Note: the PDK is modified. The flow below ran on ASAP7 with modified .lib files, in which the cells' delays, pin capacitances and power were randomly rescaled. The results are therefore not those of the original ASAP7. The other PDK files (.lef, .gds, wire RC) are unchanged.

$ cat src/rtl/i2s_engine_port.sv
// i2s_engine_port: slave-mode I2S front end for dsp_engine_seq.
// Captures the ADC left slot and hands it to the engine with a sample_ready pulse.
// Waits for the engine's ready rising edge, then serialises the returned sample to the DAC in both slots.
// The codec pins are asynchronous and are synchronised into clk before any edge is taken.
// Optional build macro: I2S_PORT_COUNTERS_EN adds saturating overrun/underrun event counters.
module i2s_engine_port #(
    parameter int data_width = 16,
    parameter int slot_width = 32
) (
    input  logic                         clk,
    input  logic                         reset,
    input  logic                         bclk,
    input  logic                         lrclk,
    input  logic                         sdin,
    output logic                         sdout,
    output logic signed [data_width-1:0] in_sample,
    output logic                         sample_ready,
    input  logic        [data_width-1:0] out_sample,
    input  logic                         engine_ready,
    output logic                         overrun,
    output logic                         underrun,
`ifdef I2S_PORT_COUNTERS_EN
    output logic [15:0]                  overrun_count,
    output logic [15:0]                  underrun_count,
`endif
    input  logic                         clear_flags
);

    localparam int CW = $clog2(slot_width + 1);

    localparam logic [0:0] ST_IDLE = 1'b0;
    localparam logic [0:0] ST_BUSY = 1'b1;

    // [0],[1] form the 2-FF synchroniser, [2] holds the previous synchronised value for edges
    logic [2:0]            bclk_sync_q, bclk_sync_d;
    logic [2:0]            lrclk_sync_q, lrclk_sync_d;
    logic [1:0]            sdin_sync_q, sdin_sync_d;
    logic                  locked_q, locked_d;
    logic [CW-1:0]         bit_ctr_q, bit_ctr_d;
    logic [data_width-1:0] rx_sr_q, rx_sr_d;
    logic [data_width-1:0] in_sample_q, in_sample_d;
    logic                  sample_ready_q, sample_ready_d;
    logic [0:0]            state_q, state_d;
    logic                  ready_prev_q, ready_prev_d;
    logic [data_width-1:0] tx_hold_q, tx_hold_d;
    logic                  fresh_q, fresh_d;
    logic [slot_width-1:0] tx_sr_q, tx_sr_d;
    logic                  sdout_q, sdout_d;
    logic                  overrun_q, overrun_d;
    logic                  underrun_q, underrun_d;
`ifdef I2S_PORT_COUNTERS_EN
    logic [15:0]           overrun_count_q, overrun_count_d;
    logic [15:0]           underrun_count_q, underrun_count_d;
`endif

    logic       bclk_rise, bclk_fall, lr_rise, lr_fall, lr_edge;
    logic       ready_rise, ret, issue, ovr_set, und_set;
    logic [0:0] state_after;

    // Next-state logic for the whole port: sync, framing, engine handshake, TX, flags
    always_comb begin
        bclk_sync_d    = {bclk_sync_q[1:0], bclk};
        lrclk_sync_d   = {lrclk_sync_q[1:0], lrclk};
        sdin_sync_d    = {sdin_sync_q[0], sdin};
        locked_d       = locked_q;
        bit_ctr_d      = bit_ctr_q;
        rx_sr_d        = rx_sr_q;
        in_sample_d    = in_sample_q;
        sample_ready_d = 1'b0;
        state_d        = state_q;
        ready_prev_d   = engine_ready;
        tx_hold_d      = tx_hold_q;
        fresh_d        = fresh_q;
        tx_sr_d        = tx_sr_q;
        sdout_d        = sdout_q;
        overrun_d      = overrun_q;
        underrun_d     = underrun_q;

        bclk_rise  = bclk_sync_q[1] & ~bclk_sync_q[2];
        bclk_fall  = ~bclk_sync_q[1] & bclk_sync_q[2];
        lr_rise    = lrclk_sync_q[1] & ~lrclk_sync_q[2];
        lr_fall    = ~lrclk_sync_q[1] & lrclk_sync_q[2];
        lr_edge    = lr_rise | lr_fall;
        ready_rise = engine_ready & ~ready_prev_q;

        // Engine return is resolved before issue so a coincident ready rise frees the slot
        ret         = (state_q == ST_BUSY) && ready_rise;
        state_after = ret ? ST_IDLE : state_q;
        issue       = lr_rise && locked_q && (state_after == ST_IDLE);
        ovr_set     = lr_rise && locked_q && (state_after == ST_BUSY);
        und_set     = lr_fall && locked_q && !(fresh_q || ret);

        if (lr_fall)
            locked_d = 1'b1;

        // RX framing: bit 0 is the I2S delay bit, bits 1..data_width are the sample
        if (lr_edge) begin
            bit_ctr_d = '0;
        end else if (bclk_rise) begin
            if (!lrclk_sync_q[1] && bit_ctr_q >= CW'(1) && bit_ctr_q <= CW'(data_width))
                rx_sr_d = {rx_sr_q[data_width-2:0], sdin_sync_q[1]};
            if (bit_ctr_q < CW'(slot_width))
                bit_ctr_d = bit_ctr_q + CW'(1);
        end

        if (ret) begin
            tx_hold_d = out_sample;
            fresh_d   = 1'b1;
        end
        if (lr_fall)
            fresh_d = 1'b0;

        state_d = state_after;
        if (issue) begin
            in_sample_d    = rx_sr_q;
            sample_ready_d = 1'b1;
            state_d        = ST_BUSY;
        end

        // TX: reload at every slot boundary, then one bit per BCLK falling edge once locked
        if (lr_edge) begin
            tx_sr_d = '0;
            tx_sr_d[slot_width-1 -: data_width] = tx_hold_d;
        end else if (bclk_fall && locked_q) begin
            sdout_d = tx_sr_q[slot_width-1];
            tx_sr_d = {tx_sr_q[slot_width-2:0], 1'b0};
        end

        // Sticky flags: a set event beats a clear in the same cycle
        if (ovr_set)
            overrun_d = 1'b1;
        else if (clear_flags)
            overrun_d = 1'b0;
        if (und_set)
            underrun_d = 1'b1;
        else if (clear_flags)
            underrun_d = 1'b0;
    end

`ifdef I2S_PORT_COUNTERS_EN
    // Saturating event counters; clear first so a coincident event still counts
    always_comb begin
        overrun_count_d  = clear_flags ? 16'h0000 : overrun_count_q;
        underrun_count_d = clear_flags ? 16'h0000 : underrun_count_q;
        if (ovr_set && overrun_count_d != 16'hFFFF)
            overrun_count_d = overrun_count_d + 16'h0001;
        if (und_set && underrun_count_d != 16'hFFFF)
            underrun_count_d = underrun_count_d + 16'h0001;
    end

    // Counter registers
    always_ff @(posedge clk) begin
        if (reset) begin
            overrun_count_q  <= '0;
            underrun_count_q <= '0;
        end else begin
            overrun_count_q  <= overrun_count_d;
            underrun_count_q <= underrun_count_d;
        end
    end

    assign overrun_count  = overrun_count_q;
    assign underrun_count = underrun_count_q;
`endif

    // State registers; reset returns everything, including the synchronisers, to zero
    always_ff @(posedge clk) begin
        if (reset) begin
            bclk_sync_q    <= '0;
            lrclk_sync_q   <= '0;
            sdin_sync_q    <= '0;
            locked_q       <= 1'b0;
            bit_ctr_q      <= '0;
            rx_sr_q        <= '0;
            in_sample_q    <= '0;
            sample_ready_q <= 1'b0;
            state_q        <= ST_IDLE;
            ready_prev_q   <= 1'b0;
            tx_hold_q      <= '0;
            fresh_q        <= 1'b0;
            tx_sr_q        <= '0;
            sdout_q        <= 1'b0;
            overrun_q      <= 1'b0;
            underrun_q     <= 1'b0;
        end else begin
            bclk_sync_q    <= bclk_sync_d;
            lrclk_sync_q   <= lrclk_sync_d;
            sdin_sync_q    <= sdin_sync_d;
            locked_q       <= locked_d;
            bit_ctr_q      <= bit_ctr_d;
            rx_sr_q        <= rx_sr_d;
            in_sample_q    <= in_sample_d;
            sample_ready_q <= sample_ready_d;
            state_q        <= state_d;
            ready_prev_q   <= ready_prev_d;
            tx_hold_q      <= tx_hold_d;
            fresh_q        <= fresh_d;
            tx_sr_q        <= tx_sr_d;
            sdout_q        <= sdout_d;
            overrun_q      <= overrun_d;
            underrun_q     <= underrun_d;
        end
    end

    assign sdout        = sdout_q;
    assign in_sample    = in_sample_q;
    assign sample_ready = sample_ready_q;
    assign overrun      = overrun_q;
    assign underrun     = underrun_q;

endmodule
$ cat config.mk
export PLATFORM = asap7
export DESIGN_NAME = i2s_engine_port
export DESIGN_NICKNAME = d
export VERILOG_FILES = /design/src/rtl/i2s_engine_port.sv
export SDC_FILE = /design/constraint.sdc
export NUM_CORES = 1
export LEC_CHECK = 0
export ABC_AREA = 1
export BC_NLDM_LIB_FILES = /design/modified/asap7sc7p5t_AO_RVT_FF_nldm_211120.lib /design/modified/asap7sc7p5t_INVBUF_RVT_FF_nldm_220122.lib /design/modified/asap7sc7p5t_OA_RVT_FF_nldm_211120.lib /design/modified/asap7sc7p5t_SIMPLE_RVT_FF_nldm_211120.lib /design/modified/asap7sc7p5t_SEQ_RVT_FF_nldm_220123.lib
export BUFFER_PORTS_ARGS = -buffer_cell BUFx3_ASAP7_75t_R
export CORE_ASPECT_RATIO = 1.5
export CORE_UTILIZATION = 55
export CORNER = BC
export CTS_BUF_LIST = BUFx8_ASAP7_75t_R
export DETAILED_ROUTE_END_ITERATION = 10
export GPL_ROUTABILITY_DRIVEN = 1
export PLACE_DENSITY = 0.76
export RECOVER_POWER = 100
export SYNTH_ARGS = -nofsm -noshare
export SYNTH_HDL_FRONTEND = slang
export SYNTH_SLANG_ARGS = --single-unit
$ cat constraint.sdc
# times in ps, capacitances in fF
create_clock -name clk -period 168 [get_ports clk]
set_input_delay 8.4 -clock clk [delete_from_list [all_inputs] [get_ports clk]]
set_output_delay 8.4 -clock clk [all_outputs]
set_load 10 [all_outputs]
$ cat asap7_excerpts/config.mk
# From asap7/config.mk (excerpt)
# A value set with ?= is a default, which the design's own settings replace.
export DONT_USE_CELLS          = *x1p*_ASAP7* *xp*_ASAP7*
export DONT_USE_CELLS          += SDF* ICG*
export IO_PLACER_H             ?= M4
export IO_PLACER_V             ?= M5
export PLACE_DENSITY ?= 0.60
export MIN_ROUTING_LAYER       ?= M2
export MIN_CLK_ROUTING_LAYER   ?= M4
export MAX_ROUTING_LAYER       ?= M7
$ cat asap7_excerpts/tech.lef
# From asap7/lef/asap7_tech_1x_201209.lef (excerpt)
LAYER M2
  TYPE ROUTING ;
  DIRECTION HORIZONTAL ;
  WIDTH 0.018 ;
  PITCH 0.045 0.036 ;
END M2
LAYER M3
  TYPE ROUTING ;
  DIRECTION VERTICAL ;
  PITCH 0.036 ;
  WIDTH 0.018 ;
END M3
LAYER M4
  TYPE ROUTING ;
  DIRECTION HORIZONTAL ;
  PITCH 0.048 ;
  WIDTH 0.024 ;
END M4
LAYER M5
  TYPE ROUTING ;
  DIRECTION VERTICAL ;
  PITCH 0.048 ;
  WIDTH 0.024 ;
END M5
LAYER M6
  TYPE ROUTING ;
  DIRECTION HORIZONTAL ;
  PITCH 0.064 ;
  WIDTH 0.032 ;
END M6
LAYER M7
  TYPE ROUTING ;
  DIRECTION VERTICAL ;
  PITCH 0.064 ;
  WIDTH 0.032 ;
  TYPE ROUTING ;
  DIRECTION VERTICAL ;
END M7
# From asap7/lef/asap7sc7p5t_28_R_1x_220121a.lef (excerpt)
SITE asap7sc7p5t
  CLASS CORE ;
  SIZE 0.054 BY 0.270 ;
END asap7sc7p5t
$ cat asap7_excerpts/setRC.tcl
# From asap7/setRC.tcl (excerpt)
# kohm/um and fF/um, for estimates until the routed wires are extracted.
set_layer_rc -layer M2 -resistance 4.62311E-02 -capacitance 1.84542E-01
set_layer_rc -layer M3 -resistance 3.63251E-02 -capacitance 1.53955E-01
set_layer_rc -layer M4 -resistance 2.03083E-02 -capacitance 1.89434E-01
set_layer_rc -layer M5 -resistance 1.93005E-02 -capacitance 1.71593E-01
set_layer_rc -layer M6 -resistance 1.18619E-02 -capacitance 1.76146E-01
set_layer_rc -layer M7 -resistance 1.25311E-02 -capacitance 1.47030E-01
set_wire_rc -signal -resistance 3.23151E-02 -capacitance 1.73323E-01
set_wire_rc -clock -resistance 5.13971E-02 -capacitance 1.44549E-01
$ cat asap7_excerpts/modified/cells.lib
/* modified .lib (not the original values) */
/* Excerpt of the modified library that the flow read. Cells: for some kinds of gate, the type with
   the most total area after synthesis of the first run. It also covers part of the worst setup path
   after layout of the first run. Delay tables are given for some arcs of that path, cut to the rows
   and columns near its slews and loads. The other tables are samples, cut to their first index
   points. Units and nominal conditions, the same in each file, are given once. Other cells,
   attributes and tables are omitted. */
/* /design/modified/asap7sc7p5t_AO_RVT_FF_nldm_211120.lib (modified) */
library (asap7sc7p5t_AO_RVT_FF_nldm_211120) {
  delay_model : table_lookup;
  capacitive_load_unit (1,ff);
  leakage_power_unit : "1pW";
  time_unit : "1ps";
  voltage_unit : "1V";
  nom_voltage : 0.77;
  lu_table_template (delay_template_7x7_x1) {
    variable_1 : input_net_transition;
    variable_2 : total_output_net_capacitance;
  }
  power_lut_template (power_template_7x7_x1) {
    variable_1 : input_transition_time;
    variable_2 : total_output_net_capacitance;
  }
  cell (AOI21x1_ASAP7_75t_R) {
    area : 0.11664;
    leakage_power () {
      value : 163.201;
    }
    pin (Y) {
      direction : output;
      function : "(!A1 * !B) + (!A2 * !B)";
      timing () {
        related_pin : "A2";
        timing_sense : negative_unate;
        timing_type : combinational;
        cell_rise (delay_template_7x7_x1) {
          index_1 ("10, 20, 40");
          index_2 ("0.36, 0.72");
          values ( \
            "9.55163, 10.7938", \
            "11.5558, 13.0189", \
            "14.4567, 16.2199" \
          );
        }
      }
      internal_power () {
        related_pin : "B";
        when : "(!A1 * !A2)";
        rise_power (power_template_7x7_x1) {
          index_1 ("5, 10");
          index_2 ("0.36, 0.72");
          values ( \
            "0.328048, 0.332878", \
            "0.322527, 0.325207" \
          );
        }
      }
    }
    pin (A1) {
      direction : input;
      capacitance : 1.06622;
      rise_capacitance : 1.05202;
      fall_capacitance : 1.06622;
    }
    pin (A2) {
      direction : input;
      capacitance : 0.937202;
      rise_capacitance : 0.936402;
      fall_capacitance : 0.937202;
    }
    pin (B) {
      direction : input;
      capacitance : 1.06779;
      rise_capacitance : 1.06779;
      fall_capacitance : 1.06565;
    }
  }
}
/* /design/modified/asap7sc7p5t_INVBUF_RVT_FF_nldm_220122.lib (modified) */
library (asap7sc7p5t_INVBUF_RVT_FF_nldm_211120) {
  lu_table_template (delay_template_7x7_x1) {
    variable_1 : input_net_transition;
    variable_2 : total_output_net_capacitance;
  }
  cell (BUFx2_ASAP7_75t_R) {
    area : 0.0729;
    leakage_power () {
      value : 113.072;
    }
    pin (Y) {
      direction : output;
      function : "A";
    }
    pin (A) {
      direction : input;
      capacitance : 0.577042;
      rise_capacitance : 0.577042;
      fall_capacitance : 0.576706;
    }
  }
  cell (BUFx6f_ASAP7_75t_R) {
    area : 0.1458;
    pin (Y) {
      direction : output;
      function : "A";
      timing () {
        related_pin : "A";
        timing_sense : positive_unate;
        timing_type : combinational;
        cell_fall (delay_template_7x7_x1) {
          index_1 ("10, 20");
          index_2 ("5.76, 11.52, 23.04");
          values ( \
            "15.5835, 18.4548, 23.501", \
            "18.8081, 21.6268, 26.6702" \
          );
        }
      }
    }
    pin (A) {
      direction : input;
      capacitance : 1.33316;
      rise_capacitance : 1.33316;
      fall_capacitance : 1.32962;
    }
  }
  cell (INVx1_ASAP7_75t_R) {
    area : 0.04374;
    leakage_power () {
      value : 54.1429;
    }
    pin (Y) {
      direction : output;
      function : "!A";
      timing () {
        related_pin : "A";
        timing_sense : negative_unate;
        timing_type : combinational;
        cell_rise (delay_template_7x7_x1) {
          index_1 ("5, 10");
          index_2 ("0.72, 1.44, 2.88");
          values ( \
            "5.92027, 8.17137, 12.5794", \
            "7.60503, 10.0883, 14.4764" \
          );
        }
      }
    }
    pin (A) {
      direction : input;
      capacitance : 0.594833;
      rise_capacitance : 0.5948;
      fall_capacitance : 0.594833;
    }
  }
}
/* /design/modified/asap7sc7p5t_OA_RVT_FF_nldm_211120.lib (modified) */
library (asap7sc7p5t_OA_RVT_FF_nldm_211120) {
  lu_table_template (delay_template_7x7_x1) {
    variable_1 : input_net_transition;
    variable_2 : total_output_net_capacitance;
  }
  power_lut_template (power_template_7x7_x1) {
    variable_1 : input_transition_time;
    variable_2 : total_output_net_capacitance;
  }
  cell (OAI21x1_ASAP7_75t_R) {
    area : 0.11664;
    leakage_power () {
      value : 239.01;
    }
    pin (Y) {
      direction : output;
      function : "(!A1 * !A2) + (!B)";
      timing () {
        related_pin : "A1";
        timing_sense : negative_unate;
        timing_type : combinational;
        cell_rise (delay_template_7x7_x1) {
          index_1 ("5, 10");
          index_2 ("0.72, 1.44");
          values ( \
            "8.08155, 10.1124", \
            "9.67729, 11.6763" \
          );
        }
      }
      internal_power () {
        related_pin : "B";
        when : "(!A1 * A2)";
        rise_power (power_template_7x7_x1) {
          index_1 ("5, 10");
          index_2 ("0.72, 1.44");
          values ( \
            "0.546964, 0.55754", \
            "0.534293, 0.540675" \
          );
        }
      }
    }
    pin (A1) {
      direction : input;
      capacitance : 1.1029;
      rise_capacitance : 1.1029;
      fall_capacitance : 1.09018;
    }
    pin (A2) {
      direction : input;
      capacitance : 0.960239;
      rise_capacitance : 0.959073;
      fall_capacitance : 0.960239;
    }
    pin (B) {
      direction : input;
      capacitance : 1.22721;
      rise_capacitance : 1.22666;
      fall_capacitance : 1.22721;
    }
  }
}
/* /design/modified/asap7sc7p5t_SIMPLE_RVT_FF_nldm_211120.lib (modified) */
library (asap7sc7p5t_SIMPLE_RVT_FF_nldm_250407) {
  lu_table_template (delay_template_7x7) {
    variable_1 : input_net_transition;
    variable_2 : total_output_net_capacitance;
  }
  cell (AND2x2_ASAP7_75t_R) {
    area : 0.08748;
    cell_leakage_power : 133.429;
    leakage_power () {
      value : 133.429;
    }
    pin (Y) {
      direction : output;
      function : "(A * B)";
      timing () {
        related_pin : "A";
        timing_sense : positive_unate;
        timing_type : combinational;
        cell_rise (delay_template_7x7) {
          index_1 ("5, 10, 20");
          index_2 ("1.44, 2.88, 5.76");
          values ( \
            "20.3771, 23.8663, 29.8851", \
            "21.7372, 25.2231, 31.234", \
            "24.1646, 27.6689, 33.6976" \
          );
        }
      }
    }
    pin (A) {
      direction : input;
      capacitance : 0.661667;
      rise_capacitance : 0.661667;
      fall_capacitance : 0.648456;
    }
    pin (B) {
      direction : input;
      capacitance : 0.675103;
      rise_capacitance : 0.674083;
      fall_capacitance : 0.675103;
    }
  }
  cell (NAND2x1_ASAP7_75t_R) {
    area : 0.08748;
    cell_leakage_power : 110.264;
    leakage_power () {
      value : 110.264;
    }
    pin (Y) {
      direction : output;
      function : "(!A) + (!B)";
      timing () {
        related_pin : "B";
        timing_sense : negative_unate;
        timing_type : combinational;
        cell_fall (delay_template_7x7) {
          index_1 ("10, 20");
          index_2 ("2.88, 5.76");
          values ( \
            "9.8491, 15.0543", \
            "12.3032, 17.778" \
          );
        }
      }
    }
    pin (A) {
      direction : input;
      capacitance : 1.11135;
      rise_capacitance : 1.11135;
      fall_capacitance : 1.07667;
    }
    pin (B) {
      direction : input;
      capacitance : 1.11297;
      rise_capacitance : 1.11131;
      fall_capacitance : 1.11297;
    }
  }
  cell (NOR2x1_ASAP7_75t_R) {
    area : 0.08748;
    cell_leakage_power : 122.481;
    leakage_power () {
      value : 122.481;
    }
    pin (Y) {
      direction : output;
      function : "(!A * !B)";
      timing () {
        related_pin : "B";
        timing_sense : negative_unate;
        timing_type : combinational;
        cell_rise (delay_template_7x7) {
          index_1 ("10, 20");
          index_2 ("0.72, 1.44");
          values ( \
            "6.9097, 8.86429", \
            "8.57162, 11.1883" \
          );
        }
        cell_fall (delay_template_7x7) {
          index_1 ("5, 10, 20");
          index_2 ("0.72, 1.44");
          values ( \
            "5.41871, 7.1327", \
            "6.66812, 8.52798", \
            "8.28167, 10.7409" \
          );
        }
      }
    }
    pin (A) {
      direction : input;
      capacitance : 1.18749;
      rise_capacitance : 1.1475;
      fall_capacitance : 1.18749;
    }
    pin (B) {
      direction : input;
      capacitance : 1.20357;
      rise_capacitance : 1.20357;
      fall_capacitance : 1.20143;
    }
  }
  cell (OR2x2_ASAP7_75t_R) {
    area : 0.08748;
    cell_leakage_power : 138.839;
    leakage_power () {
      value : 138.839;
    }
    pin (Y) {
      direction : output;
      function : "(A) + (B)";
      timing () {
        related_pin : "A";
        timing_sense : positive_unate;
        timing_type : combinational;
        cell_rise (delay_template_7x7) {
          index_1 ("5, 10, 20");
          index_2 ("1.44, 2.88");
          values ( \
            "18.426, 21.4643", \
            "20.4393, 23.4697", \
            "24.2338, 27.2642" \
          );
        }
      }
    }
    pin (A) {
      direction : input;
      capacitance : 0.522448;
      rise_capacitance : 0.510975;
      fall_capacitance : 0.522448;
    }
    pin (B) {
      direction : input;
      capacitance : 0.520558;
      rise_capacitance : 0.520558;
      fall_capacitance : 0.520039;
    }
  }
  cell (XNOR2x2_ASAP7_75t_R) {
    area : 0.16038;
    cell_leakage_power : 334.972;
    leakage_power () {
      value : 334.972;
    }
    pin (Y) {
      direction : output;
      function : "(A * B) + (!A * !B)";
      timing () {
        related_pin : "A";
        timing_sense : non_unate;
        timing_type : combinational;
        cell_rise (delay_template_7x7) {
          index_1 ("5, 10");
          index_2 ("1.44, 2.88, 5.76");
          values ( \
            "23.4309, 25.9931, 30.5931", \
            "24.7365, 27.3048, 31.9001" \
          );
        }
      }
    }
    pin (A) {
      direction : input;
      capacitance : 1.03895;
      rise_capacitance : 1.0328;
      fall_capacitance : 1.03895;
    }
    pin (B) {
      direction : input;
      capacitance : 0.973766;
      rise_capacitance : 0.973766;
      fall_capacitance : 0.881488;
    }
  }
}
/* /design/modified/asap7sc7p5t_SEQ_RVT_FF_nldm_220123.lib (modified) */
library (asap7sc7p5t_SEQ_RVT_FF_nldm_220123) {
  lu_table_template (delay_template_7x7) {
    variable_1 : input_net_transition;
    variable_2 : total_output_net_capacitance;
  }
  power_lut_template (passive_power_template_7x1) {
    variable_1 : input_transition_time;
  }
  cell (DFFHQNx1_ASAP7_75t_R) {
    area : 0.2916;
    leakage_power () {
      value : 378.252;
    }
    pin (QN) {
      direction : output;
      function : "IQN";
      timing () {
        related_pin : "CLK";
        timing_sense : non_unate;
        timing_type : rising_edge;
        cell_rise (delay_template_7x7) {
          index_1 ("10, 20");
          index_2 ("1.44, 2.88, 5.76, 11.52");
          values ( \
            "37.8469, 43.1908, 52.1451, 67.7971", \
            "40.4005, 45.7373, 54.673, 70.3109" \
          );
        }
      }
    }
    pin (CLK) {
      direction : input;
      capacitance : 0.433268;
      rise_capacitance : 0.429483;
      fall_capacitance : 0.433268;
      internal_power () {
        when : "(!D * !QN)";
        fall_power (passive_power_template_7x1) {
          index_1 ("5, 10, 20");
          values ( \
            "0.744537, 0.738527, 0.733178" \
          );
        }
      }
    }
    pin (D) {
      direction : input;
      capacitance : 0.51572;
      rise_capacitance : 0.51572;
      fall_capacitance : 0.513982;
    }
    ff (IQN,IQNN) {
      clocked_on : "CLK";
      next_state : "!D";
    }
  }
}
Results with the modified .lib:
; Cells and area after synthesis of the first run, for the excerpt's cell types
[synth_cells_by_type]
columns = cell, n, area_um2
row1 = DFFHQNx1, 86, 25.078
row2 = AOI21x1, 53, 6.182
row3 = OAI21x1, 44, 5.132
row4 = NAND2x1, 55, 4.811
row5 = NOR2x1, 54, 4.724
row6 = INVx1, 70, 3.062
row7 = AND2x2, 16, 1.400
row8 = BUFx2, 13, 0.948
row9 = BUFx6f, 4, 0.583
row10 = XNOR2x2, 1, 0.160
row11 = OR2x2, 1, 0.087
row12 = types not in the excerpt (15), 59, 7.684
row13 = total, 456, 59.851

; Slew, load and delay along the final worst setup path of the first run
; Loads are pin plus wire capacitance. Wire resistance can move a delay away from a plain table lookup.
[layout_path_start]
path_kind = register to register
launch_clock_arrival_ps = 42.5
[layout_path_arcs]
columns = cell, arc, edge_in_out, wire_delay_in_ps, in_slew_ps, fanout, load_fF, arc_delay_ps, t_out_ps
row1 = DFFHQNx1, CLK->QN, rise->rise, 0.0, 12.1, 4, 3.54, 45.6, 88.1
row2 = BUFx3, A->Y, rise->rise, 0.4, 29.7, 1, 1.24, 18.0, 106.5
row3 = XNOR2x2, A->Y, rise->rise, 0.2, 6.9, 2, 2.67, 26.0, 132.7
row4 = NAND2x1, B->Y, rise->fall, 0.2, 14.3, 3, 3.31, 11.4, 144.3
row5 = BUFx6f, A->Y, fall->fall, 0.7, 18.1, 6, 9.06, 19.3, 164.3
row6 = NOR2x1, B->Y, fall->rise, 1.4, 13.3, 1, 1.23, 9.0, 174.7
row7 = NOR2x1, B->Y, rise->fall, 0.0, 12.2, 1, 1.09, 8.0, 182.7
row8 = AOI21x1, A2->Y, fall->rise, 0.1, 10.8, 1, 0.56, 10.4, 193.2
[layout_capture]
arrival_ps = 193.3
required_ps = 197.7
setup_slack_ps = 4.4

Results with the modified .lib:
==> metrics list, run 1 <==
* Final count of hold timing violations: 0
- Avg Vias per Cell: 5.74
- Adder-cell share of the synthesized area: 0%
* Worst Path Arrival: 193 ps
- Layout filler cell count: 608
- The flow ran to the end, and the final reports show no timing, DRC or antenna violations.
* Synth-to-Final Area Change: 20.4%
- Final routed DRC violation total: 0
- The worst path uses 97.4% of the clock period.
- Most instantiated library cell after synthesis: DFFHQNx1_ASAP7_75t_R
* WL/cell: 1.39 um
* Proportion of register bits with asynchronous set or reset after synthesis: 0%
* Final global-route overflow total: 0
- Antenna-violating nets left: 0
* Max Buffers Root-to-Sink: 2
- H-tree Lvls: 3
- Sequential cells account for 52.2% of the total power.
- Starting Density: 55.6%
- TritonCTS clock tree: built
* Final number of max-transition violations: 0
* Leakage power: 92.7 nW
- Final layout net count: 574
- Clk pin slew, worst setup/hold paths: 12 ps
- In the synthesized netlist, the cells that appear most often are DFFHQNx1_ASAP7_75t_R (86), INVx1_ASAP7_75t_R (70), NAND2x1_ASAP7_75t_R (55).
- Startpoint Class: register
- Syn Std Cell Area: 59.9 sq um
* Vertical extent of the die: 14.8 um
- Across the run, the number of max-cap violations was 0.
* Portion of the post-synthesis area used by sequential elements: 41.9%
- The number of nets in the synthesized netlist is 479.
- Largest family of logic cells by synthesized area: simple AND/OR/NAND/NOR gates
- For this design, the sink count on the clock tree is 86.
- The final layout contains routed wiring with a total length of 906 um.
- 43 I/O pins were placed.
- The synthesized netlist devotes 0.536% of its cell area to XOR and XNOR gates.
- Post-CTS repair changed the size of 0 cells.
- Worst-path maximum fanout: 6
- In this run the clock root is driven by a BUFx8_ASAP7_75t_R.
- Internal power component: 0.00120 W
- Final setup viols: 0
- Setup total negative slack on the finished layout was measured at 0 ps.
- Unique cell type count in the Yosys netlist: 26
- DRC violation total after the first TritonRoute iteration: 61
- Clock latency on the worst-skew pair, taken at its later pin, is 43 ps.
- The min-delay analysis places its worst path in the category in -> reg.
- Post-placement worst setup slack: -4.54 ps
- Number of core rows: 47
* Dominant cells by area after synthesis: DFFHQNx1_ASAP7_75t_R (42%), AOI21x1_ASAP7_75t_R (10%), OAI21x1_ASAP7_75t_R (8.6%)
- Number of standard cells after synthesis: 456
- Full die area: 155 sq um
- Floorplan Core Area: 108 sq um
- Entering global routing, the biggest net connects 27 pins.
- For this run, the number of Yosys warnings is 1.
* Global-route wire length before repair: 1570 um
- The synthesized netlist devotes 25.7% of its cell area to simple gates.
- Number of buffer cells added on primary ports: 42
- Headroom to the max-slew limit: 66.3%
* Required arrival time at the worst endpoint: 198 ps
- The repair_antennas step left the layout with diodes totalling 0.
- Dividing total power by cell area gives a power density of 21300 nW/um^2.
- Cell taking the most area after synthesis: DFFHQNx1_ASAP7_75t_R
* Switching pwr: 0.000336 W
- Overall routing resource usage: 7.74%
- Setup slack of the critical path after layout: 4.44 ps
* Type of the setup path with the least slack: reg -> reg
* Number of global-route vias before repair: 3766
- Between clock sinks in the finished design, the worst skew comes to 2.93 ps.
* Clock group share of total power: 38.8%
- Detailed placer's ending HPWL: 669 um
- The die is 10.5 um wide.
- In this run, synthesis produced a sequential element count of 86.
- The synthesized netlist devotes 23.0% of its cell area to compound gates.
- Of the cells placed in the final design, the portion with a size suffix greater than 1 is 30.2%.
- Detailed Routing Iterations Pass 1: 2
* Post-Syn Area per Cell: 0.131 sq um
- Among all flip-flop cells after synthesis, the most frequent one is DFFHQNx1_ASAP7_75t_R.
- At the end of routability-driven placement, the weighted congestion stood at 0.537.
* Element type at the critical path end: register
- Share of power burned in combinational logic: 9.1%
- Highest ir drop seen on vdd: 0.00843 V
- Period minus WS final: 164 ps
- At the pin with the least slew margin, the transition time is 108 ps.
- The final route contains 3730 vias.
- TritonCTS created 9 clock buffers.
- Fraction of power spent switching nets: 21.9%
- Of the post-synthesis cell area, the dominant cell type holds 41.9%.
- Based on the critical path, the design can be clocked at up to 6110 MHz.
## flip-flops by register name (all words and copies together) (netlist names)
signal,cells
bclk_sync_q,3
bit_ctr_q,6
fresh_q,1
in_sample,16
locked_q,1
lrclk_sync_q,3
overrun,1
ready_prev_q,1
rx_sr_q,16
sample_ready,1
sdin_sync_q,2
sdout,1
state_q,1
tx_hold_q,16
tx_sr_q,16
underrun,1
## critical path: stages (launching register included)
cell and delay (ps):
DFFHQNx1_ASAP7_75t_R 46, BUFx3_ASAP7_75t_R 18, XNOR2x2_ASAP7_75t_R 26, NAND2x1_ASAP7_75t_R 11, BUFx6f_ASAP7_75t_R 19, NOR2x1_ASAP7_75t_R 9
NOR2x1_ASAP7_75t_R 8, AOI21x1_ASAP7_75t_R 10
## final timing paths
kind                              startpoint                    endpoint  slack, ps  cells past startpoint
setup / recovery  lrclk_sync_q[2]$_SDFF_PP0_    tx_sr_q[18]$_SDFFE_PP0P_          4                      7
hold / removal                   clear_flags       underrun$_SDFFE_PP0P_          3                      4
setup reg to reg  lrclk_sync_q[2]$_SDFF_PP0_    tx_sr_q[18]$_SDFFE_PP0P_          4                      7
hold reg to reg   lrclk_sync_q[0]$_SDFF_PP0_  lrclk_sync_q[1]$_SDFF_PP0_         33                      1
## stage by stage
| stage | area (sq um) | util, % | instances | power, W | hold slack (ps) |
|---|---|---|---|---|---|
| after floorplan | 60.0 | - | 456 | 0.000916 | 14.9 |
| after global placement | 67.3 | 62.6 | 598 | 0.000950 | 26.2 |
| after detailed placement | 67.3 | 62.6 | 598 | 0.000950 | 26.7 |
| after CTS | 72.2 | 67.2 | 647 | 0.00154 | 2.21 |
| after global routing | 72.0 | 67.0 | 650 | 0.00157 | 2.22 |
| final | 72.0 | 67.0 | 650 | 0.00154 | 2.94 |
## metal layers
metal  share of wire [%]  vias up  global-route usage [%]  wire, um
M4                   4.2       21                    2.69        38
M1                     -     1611                       -         -
M5                   2.5        0                    2.58        23
M6                     0        0                       0         0
M3                    55       80                    17.6       497
M7                     0        -                       0         0
M2                    38     2018                    14.5       347
## power groups by stage
stage | logic, W | clock network [W] | registers [W]
5_1_grt | 0.000145 | 0.000623 | 0.000802
3_5_place_dp | 0.000123 | 0 | 0.000828
4_1_cts | 0.000139 | 0.000603 | 0.000803
2_1_floorplan | 0.0000891 | 0 | 0.000826
6_report | 0.000139 | 0.000596 | 0.000802
3_3_place_gp | 0.000122 | 0 | 0.000828
## final cells by class
class	instances	area [sq um]	area share, %
clock inverter	4	0.350	0.486
timing repair buffer	109	9.27	12.9
tap	94	2.74	3.80
sequential	86	25.1	34.8
multi-input combinational	275	29.4	40.9
clock buffer	12	2.10	2.91
inverter	70	3.06	4.25
## cell usage in the layout (no fill, tap or decap), types with 2 or more instances in the layout
| cell | netlist | final |
|---|---|---|
| AND2x2_ASAP7_75t_R | 16 | 16 |
| AO21x1_ASAP7_75t_R | 2 | 2 |
| AOI21x1_ASAP7_75t_R | 53 | 53 |
| BUFx2_ASAP7_75t_R | 13 | 58 |
| BUFx3_ASAP7_75t_R | 6 | 41 |
| BUFx6f_ASAP7_75t_R | 4 | 10 |
| BUFx8_ASAP7_75t_R | 0 | 12 |
| DFFHQNx1_ASAP7_75t_R | 86 | 86 |
| INVx1_ASAP7_75t_R | 70 | 70 |
| INVx4_ASAP7_75t_R | 0 | 2 |
| NAND2x1_ASAP7_75t_R | 55 | 56 |
| NAND2x2_ASAP7_75t_R | 3 | 2 |
| NAND3x1_ASAP7_75t_R | 10 | 10 |
| NOR2x1_ASAP7_75t_R | 54 | 53 |
| NOR2x2_ASAP7_75t_R | 1 | 2 |
| NOR3x1_ASAP7_75t_R | 11 | 11 |
| OA21x2_ASAP7_75t_R | 18 | 18 |
| OAI21x1_ASAP7_75t_R | 44 | 44 |
## cells by family (layout without fill, tap and decap cells)
kind of cell              Yosys count  in the layout
DFF                                86             86
AOI/OAI and AO/OA                 120            120
and+or+nand+nor                   153            153
buffers and inverters              95            195
xor gates and xnor gates            2              2
## repair_timing
item | 4_1_cts | 5_1_grt
gates cloned | 0 | 0
pin swaps | 1 | 1
hold buffers | 31 | 0
hold endpoints to repair | 39 | 0
endpoints found under the setup margin | 2 | 12
setup buffers | 2 | 3
Power figures use the tool's default switching activity.
==> inputs of run 2 (changes only) <==
--- a/config.mk
+++ b/config.mk
@@ -8,8 +8,10 @@
 export ABC_AREA = 1
 export BC_NLDM_LIB_FILES = /design/modified/asap7sc7p5t_AO_RVT_FF_nldm_211120.lib /design/modified/asap7sc7p5t_INVBUF_RVT_FF_nldm_220122.lib /design/modified/asap7sc7p5t_OA_RVT_FF_nldm_211120.lib /design/modified/asap7sc7p5t_SIMPLE_RVT_FF_nldm_211120.lib /design/modified/asap7sc7p5t_SEQ_RVT_FF_nldm_220123.lib
 export BUFFER_PORTS_ARGS = -buffer_cell BUFx3_ASAP7_75t_R
+export CELL_PAD_IN_SITES_DETAIL_PLACEMENT = 0
+export CELL_PAD_IN_SITES_GLOBAL_PLACEMENT = 1
 export CORE_ASPECT_RATIO = 1.5
-export CORE_UTILIZATION = 55
+export CORE_UTILIZATION = 44
 export CORNER = BC
 export CTS_BUF_LIST = BUFx8_ASAP7_75t_R
 export DETAILED_ROUTE_END_ITERATION = 10
Results with the modified .lib:
==> run 2 against run 1 <==
Total power decreased by 5.9%. Clock power decreased by 15%. Non-clock buffer count decreased by 2. First-iteration DRC count fell by 16%. Combinational power hardly changed. Critical path depth stayed put. Sequential share of layout area is 0.069 points higher. Critical path type unchanged. Highest routed layer unchanged.
==> metrics list, run 2 (synthesized netlist as in run 1, its figures left out) <==
* Run status: complete, no violations
- Final layout net count: 572
* Worst hold margin: 3.94 ps
- Worst-path maximum fanout: 7
- Required arrival time at the worst endpoint: 198 ps
* Total vias in the final route: 3615
* Total M3 wirelength after detailed routing: 504 um
- Leaving out fill and tap cells, the most frequent cell in the layout is DFFHQNx1_ASAP7_75t_R.
- In the final routing, the length of wire on M2 measures 355 um.
- In this run the most critical hold path is launched from out_sample[8].
- For this design the top-level I/O count stands at 43.
- Summed negative setup slack over all endpoints: 0 ps
- Final count of hold timing violations: 0
- The startpoint identified for the worst register-to-register timing path is locked_q$_SDFFE_PP0P_.
- Together, buffers and inverters on the worst path number 1.
- H-tree Lvls: 3
- The via count of the first global-routing pass was 3711.
- The critical path in this run is classified as reg -> reg.
* Min-Delay Path Class: in -> reg
* Top Family by Delay on Critical Path: simple AND/OR/NAND/NOR gates
- DRC violation total after the first TritonRoute iteration: 51
- After layout, the worst path uses 95.3% of the clock period.
* M4 Wirelength: 29 um
- Detailed Routing Iterations Pass 1: 2
- Timing would allow up to 6250 MHz.
- Global-route wire length before repair: 1630 um
* Worst-margin pin slew: 104 ps
- Overall routing resource usage: 6.60%
- With fillers left out, the area of the finished cells amounts to 72.0 sq um.
- Relative to the synthesized area, the layout overhead comes to 20.3%.
- Traced cell by cell, the critical path runs through NOR2x1 -> NAND2x2 -> NAND2x2 -> BUFx3 -> NOR2x1 -> NOR2x1 -> AOI21x1.
- Clock tree synthesis found a total of 86 sinks.
* Highest ir drop seen on vdd: 0.00597 V
- Max Buffers Root-to-Sink: 2
- Largest stage delay on the critical path: 49 ps
- Total Power Consumption: 0.00145 W
* Worst R2R End: tx_sr_q[18]$_SDFFE_PP0P_
- Full die area: 188 sq um
* Routed WL: 917 um
- Worst reg2reg setup slack: 8 ps
* Detailed placer's ending HPWL: 696 um
* TritonCTS clock tree: built
* Starting Density: 45.1%
- Worst Reg2Reg Path Length in Cells: 7
- Headroom to the max-slew limit: 67.5%
- Inserted Clock Buffers: 9
- Maximum number of pins on one net before global-route repair: 27
- Setup repair after global routing left no endpoint under its margin.
* Vertical extent of the die: 16.3 um
- The library cells used most frequently in the layout, excluding fill and tap cells, are DFFHQNx1_ASAP7_75t_R (84), INVx1_ASAP7_75t_R (72), BUFx2_ASAP7_75t_R (59), NAND2x1_ASAP7_75t_R (54), AOI21x1_ASAP7_75t_R (53).
- On the final layout, the worst clock skew is 2.39 ps.
- During placement, the flow inserted port buffers numbering 42.
* Avg Vias per Cell: 5.49
- Period minus WS final: 160 ps
* Ratio of total power to cell area: 20100 nW/um^2
- WL/cell: 1.39 um
* Floorplan Core Area: 133 sq um
- Proportion of layout cells with a drive suffix above 1: 30.5%
- RePlAce Congestion: 0.501
- Max-cap violations in this run came to 0.
* Worst-path cell with the longest stage delay: DFFHQNx1_ASAP7_75t_R
* Antenna-violating nets left: 0
- Total placed instance area: 67.2 sq um
* Element type at the critical path end: register
- For this run, design rule violations remaining after detail routing come to 0.
- Data arrives at the worst endpoint at 190 ps.
* Root buf cell: BUFx8_ASAP7_75t_R
- Final number of max-transition violations: 0
- After clock tree synthesis, the clock-pin slew on the worst setup and hold paths is 13 ps.
- Final global-route overflow total: 0
- Startpoint Class: register
- The later pin in the worst-skew pair is clocked with a latency of 42 ps.
* Number of core rows: 52
- The repair_antennas step left the layout with diodes totalling 0.
- Crit-path most repeated cell: NOR2x1_ASAP7_75t_R
* Die Wd: 11.5 um
- Worst-case hold path end point: tx_sr_q[24]$_SDFFE_PP0P_
- Leakage power: 92.5 nW
- Setup violations remaining at the end of the flow were counted as 0.
- The worst hold path passes through 6 cells.
## run 2: cell count changes in the layout (fill, tap and decap cells not counted), sizes merged
cell  previous run  this run
INV             74        77
BUF            121       116
## run 2: cell type report
type                    instances  area [sq um]
fillers                       734          60.7
inverters                      70          3.06
clock inverters                 7         0.394
well taps                     104          3.03
clock buffers                   9          1.57
flip-flops and latches         86          25.1
repair buffers                107          9.20
multi-input cells             275          29.6
## run 2: what timing repair did
action,CTS,global route
endpoints found under the hold margin,35,0
resized for setup,0,6
hold buffers,30,0
pin swaps,1,1
setup buffers,2,6
setup endpoints to repair,11,15
## run 2: stage by stage
stage,instances,setup WS [ps],util [%]
2_1_floorplan,456,-1.53,-
3_3_place_gp,604,-1.04,50.6
6_report,658,7.95,54.3
5_1_grt,658,0.932,54.3
3_5_place_dp,604,-3.70,50.6
4_1_cts,652,1.79,54.0
## run 2: where the power goes
group | switching [W] | total [W] | internal (W)
Sequential | 0.00000507 | 0.000803 | 0.000797
Combinational | 0.0000790 | 0.000139 | 0.0000604
Clock | 0.000244 | 0.000505 | 0.000261
## run 2: worst max path at each step
stage                          startpoint                  endpoint  slack (ps)  cells past startpoint
2_1_floorplan   bit_ctr_q[0]$_SDFFE_PP0P_   rx_sr_q[6]$_SDFFE_PP0P_          -2                      6
3_3_place_gp    bit_ctr_q[0]$_SDFFE_PP0P_  rx_sr_q[10]$_SDFFE_PP0P_          -1                      6
3_5_place_dp   lrclk_sync_q[1]$_SDFF_PP0_  tx_sr_q[17]$_SDFFE_PP0P_          -4                      6
4_1_cts        lrclk_sync_q[1]$_SDFF_PP0_  tx_sr_q[17]$_SDFFE_PP0P_           2                      6
5_1_grt             locked_q$_SDFFE_PP0P_  tx_sr_q[18]$_SDFFE_PP0P_         0.9                      7
6_report            locked_q$_SDFFE_PP0P_  tx_sr_q[18]$_SDFFE_PP0P_           8                      7
## run 2: worst min-delay path: stages
cell and delay [ps]:
BUFx2_ASAP7_75t_R 11, BUFx3_ASAP7_75t_R 12, NAND2x1_ASAP7_75t_R 7, OAI21x1_ASAP7_75t_R 7
NAND3x1_ASAP7_75t_R 7, NAND2x1_ASAP7_75t_R 5
## run 2: layer usage
| metal | track usage [%] | vias to the layer above | part of all wire [%] |
|---|---|---|---|
| M1 | - | 1607 | - |
| M2 | 12.9 | 1914 | 39 |
| M3 | 14.6 | 68 | 55 |
| M4 | 1.95 | 26 | 3.2 |
| M5 | 2.34 | 0 | 2.9 |
| M6 | 0 | 0 | 0 |
| M7 | 0 | - | 0 |
==> inputs of run 3 (changes only) <==
--- a/config.mk
+++ b/config.mk
@@ -10,10 +10,10 @@
 export BUFFER_PORTS_ARGS = -buffer_cell BUFx3_ASAP7_75t_R
 export CELL_PAD_IN_SITES_DETAIL_PLACEMENT = 0
 export CELL_PAD_IN_SITES_GLOBAL_PLACEMENT = 1
-export CORE_ASPECT_RATIO = 1.5
 export CORE_UTILIZATION = 44
 export CORNER = BC
 export CTS_BUF_LIST = BUFx8_ASAP7_75t_R
+export CTS_CLUSTER_SIZE = 28
 export DETAILED_ROUTE_END_ITERATION = 10
 export GPL_ROUTABILITY_DRIVEN = 1
 export PLACE_DENSITY = 0.76
Results with the modified .lib:
==> run 3 against run 2 <==
Hold slack improved by 0.096 ps. Highest routed layer unchanged. Critical path type unchanged. First-iteration DRC count decreased by 49%. Clock-buffer cell count increased by 2. Fmax decreased by 1.2%. Largest cell class unchanged. Design area decreased by 1.0%. Total power increased by 3.2%. Largest power group unchanged.
==> metrics list, run 3 (synthesized netlist as in run 1, its figures left out) <==
- Across all setup checks in the final design, the least slack found is 6.01 ps.
- Once detail routing completed, the nets flagged for antenna violations numbered 0.
* H-tree Lvls: 3
* Highest ir drop seen on vdd: 0.00640 V
- At the worst endpoint, the required time is 196 ps.
* Number of buffer cells added on primary ports: 42
- Number of diodes added for antenna fixing: 0
- I/O pin total: 43
- TritonCTS clock tree: built
* Headroom to the max-slew limit: 59.9%
* Worst Path Arrival: 190 ps
- Setup repair after global routing left no endpoint under its margin.
* Detailed placer's ending HPWL: 638 um
* Type of the setup path with the least slack: reg -> reg
- The die covers 187 sq um.
- For the pin with the worst max-slew slack, the measured transition is 128 ps.
- The top cell types in the final layout, fill and taps aside, are DFFHQNx1_ASAP7_75t_R (85), INVx1_ASAP7_75t_R (71), NAND2x1_ASAP7_75t_R (55), BUFx2_ASAP7_75t_R (55).
* Total clock sinks: 86
* Final global-route overflow total: 0
* Root buf cell: BUFx8_ASAP7_75t_R
- In the final layout, the share of cells above drive strength 1 is 29.4%.
- Layout Skew: 1.96 ps
* Fmax: 6170 MHz
- The die is 13.7 um wide.
- Element type at the critical path end: register
* Starting Density: 45.5%
- For this design the static power due to leakage is 92.2 nW.
- STA classifies the critical path startpoint as a register.
- For this run, the detailed router's first-pass iteration total came to 4.
* Routed WL: 878 um
- The first global-routing pass estimated 1490 um of wire.
- Maximum number of pins on one net before global-route repair: 30
* Ratio of total power to cell area: 21000 nW/um^2
- WL/cell: 1.39 um
- The routed layout has 3574 vias.
- The area growth from synthesis to layout is 19.0%.
- The count of final hold-check violations was 0.
- For this run, design rule violations remaining after detail routing come to 0.
- Period minus WS final: 162 ps
- Routed length on M2: 372 um
- In this run the vertical extent of the chip is 13.7 um.
- Post-placement worst setup slack: -9.78 ps
* Floorplan Core Area: 132 sq um
* Total M3 wirelength after detailed routing: 424 um
- Cells fill 54.1% of the core in the end.
* Commonest non-fill, non-tap cell in the layout: DFFHQNx1_ASAP7_75t_R
- Final setup viols: 0
- The path class of the tightest hold or removal check is in -> reg.
* Layout filler cell count: 715
- The net count of the finished layout is 567.
- Across every metal layer, demand over resource in global routing totals 6.33%.
- Across the run, the number of max-cap violations was 0.
* Total Power Consumption: 0.00149 W
- In the routed layout, each cell is associated on average with a via count of 5.66.
* Number of global-route vias before repair: 3468
- The flow ran to the end, and the final reports show no timing, DRC or antenna violations.
* RePlAce Congestion: 0.521
- At the later pin of the worst-skew pair, clock insertion delay measures 42 ps.
- After floorplanning, the core was divided into 42 placement rows.
- The number of clock buffers added by TritonCTS is 9.
- The number of pins with negative max-slew slack in the final report came to 0.
- DRC violation total after the first TritonRoute iteration: 26
- Part of the cycle the worst path needs: 96.4%
- Max Buffers Root-to-Sink: 2
- M4 Wirelength: 46 um
- Clock-pin slew was measured on the worst setup and hold paths at 12 ps.
- Of all nets on the critical path, the largest fanout is 17.
-- run 3: cell count changes in the layout (fill, tap and decap cells not counted), sizes merged --
| cell | delta |
|---|---|
| INV | -3 |
| BUF | -3 |
-- run 3: stage by stage --
stage	hold slack (ps)	area, sq um	std cells	TNS (ps)
finish	4.04	71.2	632	0
global placement	26.9	66.7	582	-29.4
CTS	1.47	71.6	630	0
floorplan	14.9	60.0	456	-20.1
detailed placement	27.0	66.7	582	-74.8
global route	2.43	71.2	632	0
-- run 3: metal layers --
metal / share of wire (%) / GRT usage [%] / up-vias
M7: 0 / 0 / -
M6: 0 / 0 / 0
M5: 4.0 / 2.93 / 0
M4: 5.2 / 2.15 / 28
M3: 48 / 12.2 / 82
M2: 42 / 13.8 / 1867
M1: - / - / 1597
-- run 3: path summary, 6_finish.rpt --
| kind | to | slack (ps) | start | depth (start not counted) |
|---|---|---|---|---|
| worst min register to register | lrclk_sync_q[1]$_SDFF_PP0_ | 33 | lrclk_sync_q[0]$_SDFF_PP0_ | 1 |
| worst max-delay path | tx_sr_q[18]$_SDFFE_PP0P_ | 6 | lrclk_sync_q[2]$_SDFF_PP0_ | 7 |
| worst max register to register | tx_sr_q[18]$_SDFFE_PP0P_ | 6 | lrclk_sync_q[2]$_SDFF_PP0_ | 7 |
| worst min-delay path | underrun$_SDFFE_PP0P_ | 4 | clear_flags | 4 |
-- run 3: repair_timing --
| action | 4_1_cts | 5_1_grt |
|---|---|---|
| pin swaps | 2 | 0 |
| hold buffers | 29 | 0 |
| resized for setup | 1 | 2 |
| hold endpoints to repair | 34 | 0 |
| setup buffers | 4 | 2 |
| setup endpoints to repair | 16 | 16 |
-- run 3: where the power goes --
| part | switching [W] | internal [W] | leakage, nW |
|---|---|---|---|
| Combinational | 0.0000783 | 0.0000600 | 54.1 |
| Clock | 0.000240 | 0.000312 | 2.47 |
| Sequential | 0.00000510 | 0.000798 | 35.6 |
| Total | 0.000324 | 0.00117 | 92.2 |
-- run 3: final cells by class --
class	count	area [sq um]	area share [%]
Sequential cell	86	25.1	35.2
Timing Repair Buffer	102	8.94	12.5
Tap cell	84	2.45	3.44
Clock inverter	4	0.277	0.389
Multi-Input combinational cell	275	29.5	41.4
Clock buffer	11	1.92	2.70
Inverter	70	3.06	4.30
-- run 3: critical path: stages (launching register included) --
cell and delay [ps]:
DFFHQNx1_ASAP7_75t_R 45, INVx1_ASAP7_75t_R 14, NAND2x1_ASAP7_75t_R 12, NAND2x2_ASAP7_75t_R 14
BUFx12f_ASAP7_75t_R 20, BUFx6f_ASAP7_75t_R 19, NAND2x1_ASAP7_75t_R 7, AOI21x1_ASAP7_75t_R 10
